$ cat src/rtl/dac_serializer.sv
// Purpose : serialises NUM_CH parallel DAC words onto shared sync/sclk with one data line per channel.
// Latency : first bit on dout the cycle after accept; done pulses DATA_W*2*CLK_DIV+1 cycles after accept.
// Backpr. : load_ready is high only in IDLE; load_valid/load_data are ignored while a frame or gap runs.
//
// Ports:
//   clk        system clock, all logic on its rising edge
//   reset      synchronous active-high reset; aborts any frame without a done pulse
//   load_data  channel k word at bits [k*DATA_W +: DATA_W]
//   load_valid load_data valid this cycle
//   load_ready frame accepted on an edge where load_valid & load_ready
//   sclk       serial clock, idles high; DAC samples on the falling edge (mid-bit)
//   dout       serial data, bit k drives channel k
//   sync       frame sync, low for exactly DATA_W*2*CLK_DIV cycles per frame
//   busy       high while shifting or in the post-frame gap
//   done       one-cycle pulse in the first gap cycle of a completed frame

module dac_serializer #(
  parameter int DATA_W    = 16,
  parameter int NUM_CH    = 2,
  parameter int CLK_DIV   = 2,
  parameter int GAP_CYC   = 1,
  parameter int MSB_FIRST = 1
) (
  input  logic                     clk,
  input  logic                     reset,
  input  logic [NUM_CH*DATA_W-1:0] load_data,
  input  logic                     load_valid,
  output logic                     load_ready,
  output logic                     sclk,
  output logic [NUM_CH-1:0]        dout,
  output logic                     sync,
  output logic                     busy,
  output logic                     done
);

  // One bit period spans DIV_N clk cycles; counters are sized to hold
  // their terminal count so none of them wraps early.
  localparam int DIV_N = 2 * CLK_DIV;
  localparam int DW    = $clog2(DIV_N);
  localparam int BW    = $clog2(DATA_W);
  localparam int GW    = (GAP_CYC > 1) ? $clog2(GAP_CYC) : 1;

  localparam logic [DW-1:0] DIV_LAST = DW'(DIV_N - 1);
  localparam logic [DW-1:0] DIV_HALF = DW'(CLK_DIV);
  localparam logic [BW-1:0] BIT_LAST = BW'(DATA_W - 1);
  localparam logic [GW-1:0] GAP_LAST = GW'(GAP_CYC - 1);

  typedef enum logic [1:0] {
    IDLE  = 2'd0,
    SHIFT = 2'd1,
    GAP   = 2'd2
  } state_e;

  state_e                          state_q, state_d;
  logic [DW-1:0]                   div_q,   div_d;
  logic [BW-1:0]                   bit_q,   bit_d;
  logic [GW-1:0]                   gap_q,   gap_d;
  logic [NUM_CH-1:0][DATA_W-1:0]   sreg_q,  sreg_d;

  logic                            ready_q, ready_d;
  logic                            sclk_q,  sclk_d;
  logic [NUM_CH-1:0]               dout_q,  dout_d;
  logic                            sync_q,  sync_d;
  logic                            busy_q,  busy_d;
  logic                            done_q,  done_d;

  // Bit presented first on the line for a given register content.
  function automatic logic first_bit(input logic [DATA_W-1:0] w);
    if (MSB_FIRST != 0) return w[DATA_W-1];
    else                return w[0];
  endfunction

  // Advance by one bit, zero-filling the vacated end so the register
  // is empty once the whole word has gone out.
  function automatic logic [DATA_W-1:0] shift_word(input logic [DATA_W-1:0] w);
    if (MSB_FIRST != 0) return {w[DATA_W-2:0], 1'b0};
    else                return {1'b0, w[DATA_W-1:1]};
  endfunction

  // Next-state and output logic. Outputs are computed one cycle ahead so
  // the pins come straight from flops.
  always_comb begin
    state_d = state_q;
    div_d   = div_q;
    bit_d   = bit_q;
    gap_d   = gap_q;
    sreg_d  = sreg_q;
    ready_d = ready_q;
    sclk_d  = sclk_q;
    dout_d  = dout_q;
    sync_d  = sync_q;
    busy_d  = busy_q;
    done_d  = 1'b0;

    case (state_q)
      IDLE: begin
        if (load_valid && ready_q) begin
          state_d = SHIFT;
          div_d   = '0;
          bit_d   = '0;
          for (int k = 0; k < NUM_CH; k++) begin
            sreg_d[k] = load_data[k*DATA_W +: DATA_W];
            dout_d[k] = first_bit(sreg_d[k]);
          end
          sync_d  = 1'b0;
          sclk_d  = 1'b1;
          busy_d  = 1'b1;
          ready_d = 1'b0;
        end
      end

      SHIFT: begin
        if (div_q == DIV_LAST) begin
          // End of bit period == sclk rising edge: move every lane on.
          div_d = '0;
          for (int k = 0; k < NUM_CH; k++) begin
            sreg_d[k] = shift_word(sreg_q[k]);
          end
          sclk_d = 1'b1;
          if (bit_q == BIT_LAST) begin
            state_d = GAP;
            gap_d   = '0;
            sync_d  = 1'b1;
            dout_d  = '0;
            done_d  = 1'b1;
          end else begin
            bit_d = bit_q + 1'b1;
            for (int k = 0; k < NUM_CH; k++) begin
              dout_d[k] = first_bit(sreg_d[k]);
            end
          end
        end else begin
          // sclk high for the first half of the bit, low for the second.
          div_d  = div_q + 1'b1;
          sclk_d = (div_d < DIV_HALF);
        end
      end

      GAP: begin
        if (gap_q == GAP_LAST) begin
          state_d = IDLE;
          ready_d = 1'b1;
          busy_d  = 1'b0;
        end else begin
          gap_d = gap_q + 1'b1;
        end
      end

      default: begin
        state_d = IDLE;
        div_d   = '0;
        bit_d   = '0;
        gap_d   = '0;
        sreg_d  = '0;
        ready_d = 1'b1;
        sclk_d  = 1'b1;
        dout_d  = '0;
        sync_d  = 1'b1;
        busy_d  = 1'b0;
      end
    endcase
  end

  always_ff @(posedge clk) begin
    if (reset) begin
      state_q <= IDLE;
      div_q   <= '0;
      bit_q   <= '0;
      gap_q   <= '0;
      sreg_q  <= '0;
      ready_q <= 1'b1;
      sclk_q  <= 1'b1;
      dout_q  <= '0;
      sync_q  <= 1'b1;
      busy_q  <= 1'b0;
      done_q  <= 1'b0;
    end else begin
      state_q <= state_d;
      div_q   <= div_d;
      bit_q   <= bit_d;
      gap_q   <= gap_d;
      sreg_q  <= sreg_d;
      ready_q <= ready_d;
      sclk_q  <= sclk_d;
      dout_q  <= dout_d;
      sync_q  <= sync_d;
      busy_q  <= busy_d;
      done_q  <= done_d;
    end
  end

  assign load_ready = ready_q;
  assign sclk       = sclk_q;
  assign dout       = dout_q;
  assign sync       = sync_q;
  assign busy       = busy_q;
  assign done       = done_q;

endmodule

$ cat config.mk
export PLATFORM = asap7
export DESIGN_NAME = dac_serializer
export DESIGN_NICKNAME = d
export VERILOG_FILES = /design/src/rtl/dac_serializer.sv
export SDC_FILE = /design/constraint.sdc
export NUM_CORES = 1
export LEC_CHECK = 0
export BUFFER_PORTS_ARGS = -buffer_cell BUFx2_ASAP7_75t_R
export CAP_MARGIN = 5
export CORE_MARGIN = 1
export CORE_UTILIZATION = 50
export CORNER = BC
export CTS_CLUSTER_DIAMETER = 15
export DETAILED_ROUTE_END_ITERATION = 10
export GPL_ROUTABILITY_DRIVEN = 0
export PLACE_DENSITY = 0.73
export SLEW_MARGIN = 20
export SYNTH_ARGS = -nofsm -noshare
export SYNTH_HDL_FRONTEND = slang
export SYNTH_SLANG_ARGS = --single-unit
$ cat constraint.sdc
# times in ps, capacitances in fF
create_clock -name clk -period 160 [get_ports clk]
set_input_delay 24 -clock clk [delete_from_list [all_inputs] [get_ports clk]]
set_output_delay 24 -clock clk [all_outputs]
set_load 2 [all_outputs]
==> impl_metrics.yaml <==
setup_path:
  worst_r2r_endpoint: "sreg_q[16]$_SDFFE_PP0P_"
  arrival_ps: 202
  crit_required_ps: 192
  cp_max_fo: 5
  cp-start-kind: "register"
  max_stage_delay_ps: 57
  crit_chain: "INVx8 -> AO31x2 -> OA21x2 -> BUFx6f -> AND3x1 -> OA21x2"
  critical_path.slowest_cell: "DFFHQNx2"
  ff2ff_path_depth: 6
  cp-end-kind: "register"
  r2r-start: "state_q[0]$_SDFFE_PP0P_"
  rrSetupSlack_ps: -10
  crit_type: "reg2reg"
  cpMostUsedCell: "OA21x2"
layout:
  layout.nets: 368
  area_delta_synth_final_pct: 19.7
  final_cell_mix: "62 x AO21x1, 47 x BUFx2, 43 x DFFHQNx1"
  antenna_cells: 0
  multi_input_area_um2: 16.9
  layout_commonest_cell: "AO21x1"
  fillCellCount: 373
  regArea_um2: 13.2
  drive_gt1_frac: 0.440
floorplan:
  start_util: 0.511
  die_h_um: 10.2
  die-area_um2: 104
  num_rows: 30
  core_region_area_um2: 66.0
  io_pins: 42
  dieWidth_um: 10.2
timing:
  tns_ps: -270
  fin_crit_ps: 170
  clock_skew_ps: 4.06
  setup_ws_ps: -9.50
  relSlewSlack: 0.812
  slew_viol_final: 0
  worst-slew-pin-transition_ps: 60.0
  period_share: 1.06
  hold_viol: 0
  max_freq_mhz: 5900
  setup_viol: 39
  grt_setup_unrepaired: "yes"
synthesis:
  ys_warn_count: 1
  mappedNetlistArea_um2: 33.7
  yosys.area.top_type_share: 0.389
  synthTopCellsByArea: "DFFHQNx1 39%, AO21x1 16%, OA211x2 11%, AND2x2 7.0%, INVx1 5.3%"
  syn_avg_cell_area_um2: 0.121
  synth-seq-cells: 45
  synth_cells: 279
  synth-seq-area-share: 0.389
  synth_cell_types: 27
  synth.largest_area_cell: "DFFHQNx1"
  synth.net_count: 314
global_routing:
  m3_usage: 0.153
  gr-usage-m4: 0.0228
  grt_use_total: 0.0773
  m2_usage: 0.176
  overflow: 0
  grt_pass1_wl_mm: 1.04
  grt_pass1_vias: 2438
  grt_max_degree: 37
  top_usage_layer: "M2"
pwr:
  power_density_nw_per_um2: 25300
  vdd_drop_max_v: 0.00758
  leakage_nw: 24.4
  total_power_w: 0.00102
clocking:
  clk_latency_ps: 41
  cts_tree: "done"
  cts.root.buffer_cell: "BUFx2"
  htreeDepth: 2
  clock_sinks: 45
  cts_made_buffers: 5
  clk_pin_slew_worst_paths_ps: 26
  clockBufferDepth: 2
drt:
  drc_errors: 0
  m2_length_um: 254
  ant_nets: 0
  drtIter0Drc: 54
  wl_um: 621
  drt-pass1-iter-count: 3
  m3WireLength_um: 298
  wl_per_cell_um: 1.58
  wl_m4_um: 43
  vias_per_cell: 6.33
  via_count: 2480
run_status:
  status: "complete, but fails checks"
  violations: "setup timing"
job:
  cap_violations: 0
min_path:
  hold_depth: 3
  worstHoldStart: "reset"
  min_path_type: "in2reg"
  hold_end: "div_q[1]$_SDFFE_PP0P_"
placed_design:
  io_buffers: 41
  dp_slack_ps: -16.7
  hpwl_um: 431
==> worst max path at each step <==
| stage | endpoint | start | cells after the start |
|---|---|---|---|
| after floorplan | sreg_q[10]$_SDFFE_PP0P_ | state_q[0]$_SDFFE_PP0P_ | 7 |
| after global placement | dout[1]$_SDFFE_PP0P_ | state_q[0]$_SDFFE_PP0P_ | 6 |
| after detailed placement | sreg_q[30]$_SDFFE_PP0P_ | state_q[0]$_SDFFE_PP0P_ | 6 |
| after CTS | bit_q[3]$_SDFFE_PP0P_ | state_q[0]$_SDFFE_PP0P_ | 6 |
| after global routing | dout[0]$_SDFFE_PP0P_ | state_q[0]$_SDFFE_PP0P_ | 5 |
| final | sreg_q[16]$_SDFFE_PP0P_ | state_q[0]$_SDFFE_PP0P_ | 6 |
==> synthesized netlist by cell type <==
cell type / n
AO21x1: 62
DFFHQNx1: 45
INVx1: 41
OA211x2: 31
AND2x2: 27
BUFx2: 17
NOR2x1: 10
NAND2x1: 6
OR3x1: 6
AOI21x1: 5
OA21x2: 5
BUFx6f: 4
AND3x1: 3
AOI211x1: 3
OR4x1: 2
AND4x1: 1
AND5x1: 1
AO31x2: 1
BUFx3: 1
INVx2: 1
INVx8: 1
NAND2x2: 1
NOR3x1: 1
OAI21x1: 1
OAI22x1: 1
OR5x1: 1
XNOR2x2: 1
==> flip-flops by register name, indices dropped and copies added (netlist names) <==
name	count
sreg_q	30
bit_q	4
div_q	2
dout	2
state_q	2
busy	1
done	1
load_ready	1
sclk	1
sync	1
==> where the power goes <==
part / internal (W) / switching (W) / leakage, nW
Sequential: 0.000481 / 0.0000190 / 7.27
Combinational: 0.000173 / 0.000134 / 16.6
Clock: 0.0000849 / 0.000130 / 0.446
==> repair_timing <==
action | CTS | global route
hold endpoints to repair | 3 | 0
cloned | 1 | 0
pin swaps | 2 | 0
hold buffers | 1 | 0
resized for setup | 3 | 3
setup buffers | 4 | 0
endpoints found under the setup margin | 39 | 39
==> cells by family (layout without fill, tap and decap cells) <==
family / after synthesis / after routing / synth area share
compound gates: 109 / 109 / 0.331
xor+xnor: 1 / 1 / 0.00475
buf+inv: 65 / 118 / 0.116
flops: 45 / 45 / 0.389
simple gates: 59 / 59 / 0.160
==> layout make-up <==
| type | count | area share |
|---|---|---|
| repair buffers | 69 | 0.149 |
| multi-input cells | 169 | 0.418 |
| inverters | 43 | 0.0495 |
| clock buffers | 6 | 0.0148 |
| well taps | 60 | 0.0433 |
| flip-flops and latches | 45 | 0.326 |
==> critical path, delay by kind of cell, from the launching register on <==
kind | cells | cell delay (ps)
buf+inv | 2 | 26
simple gates | 1 | 17
flops | 1 | 57
compound gates | 3 | 61
==> per-stage QoR <==
step	util	instances	hold slack, ps	area [um^2]
final	0.611	392	6.03	40.4
after global routing	0.611	392	3.88	40.4
after CTS	0.610	392	5.20	40.3
after detailed placement	0.591	380	38.9	39.0
after global placement	0.591	380	38.6	39.0
after floorplan	-	279	38.7	34.0
==> routing by layer <==
| metal | share of wire | vias up |
|---|---|---|
| M1 | - | 1044 |
| M7 | 0 | - |
| M5 | 0.039 | 0 |
| M6 | 0 | 0 |
| M4 | 0.069 | 24 |
| M2 | 0.41 | 1308 |
| M3 | 0.48 | 104 |
Note: power is estimated with default switching activity, not from simulation.
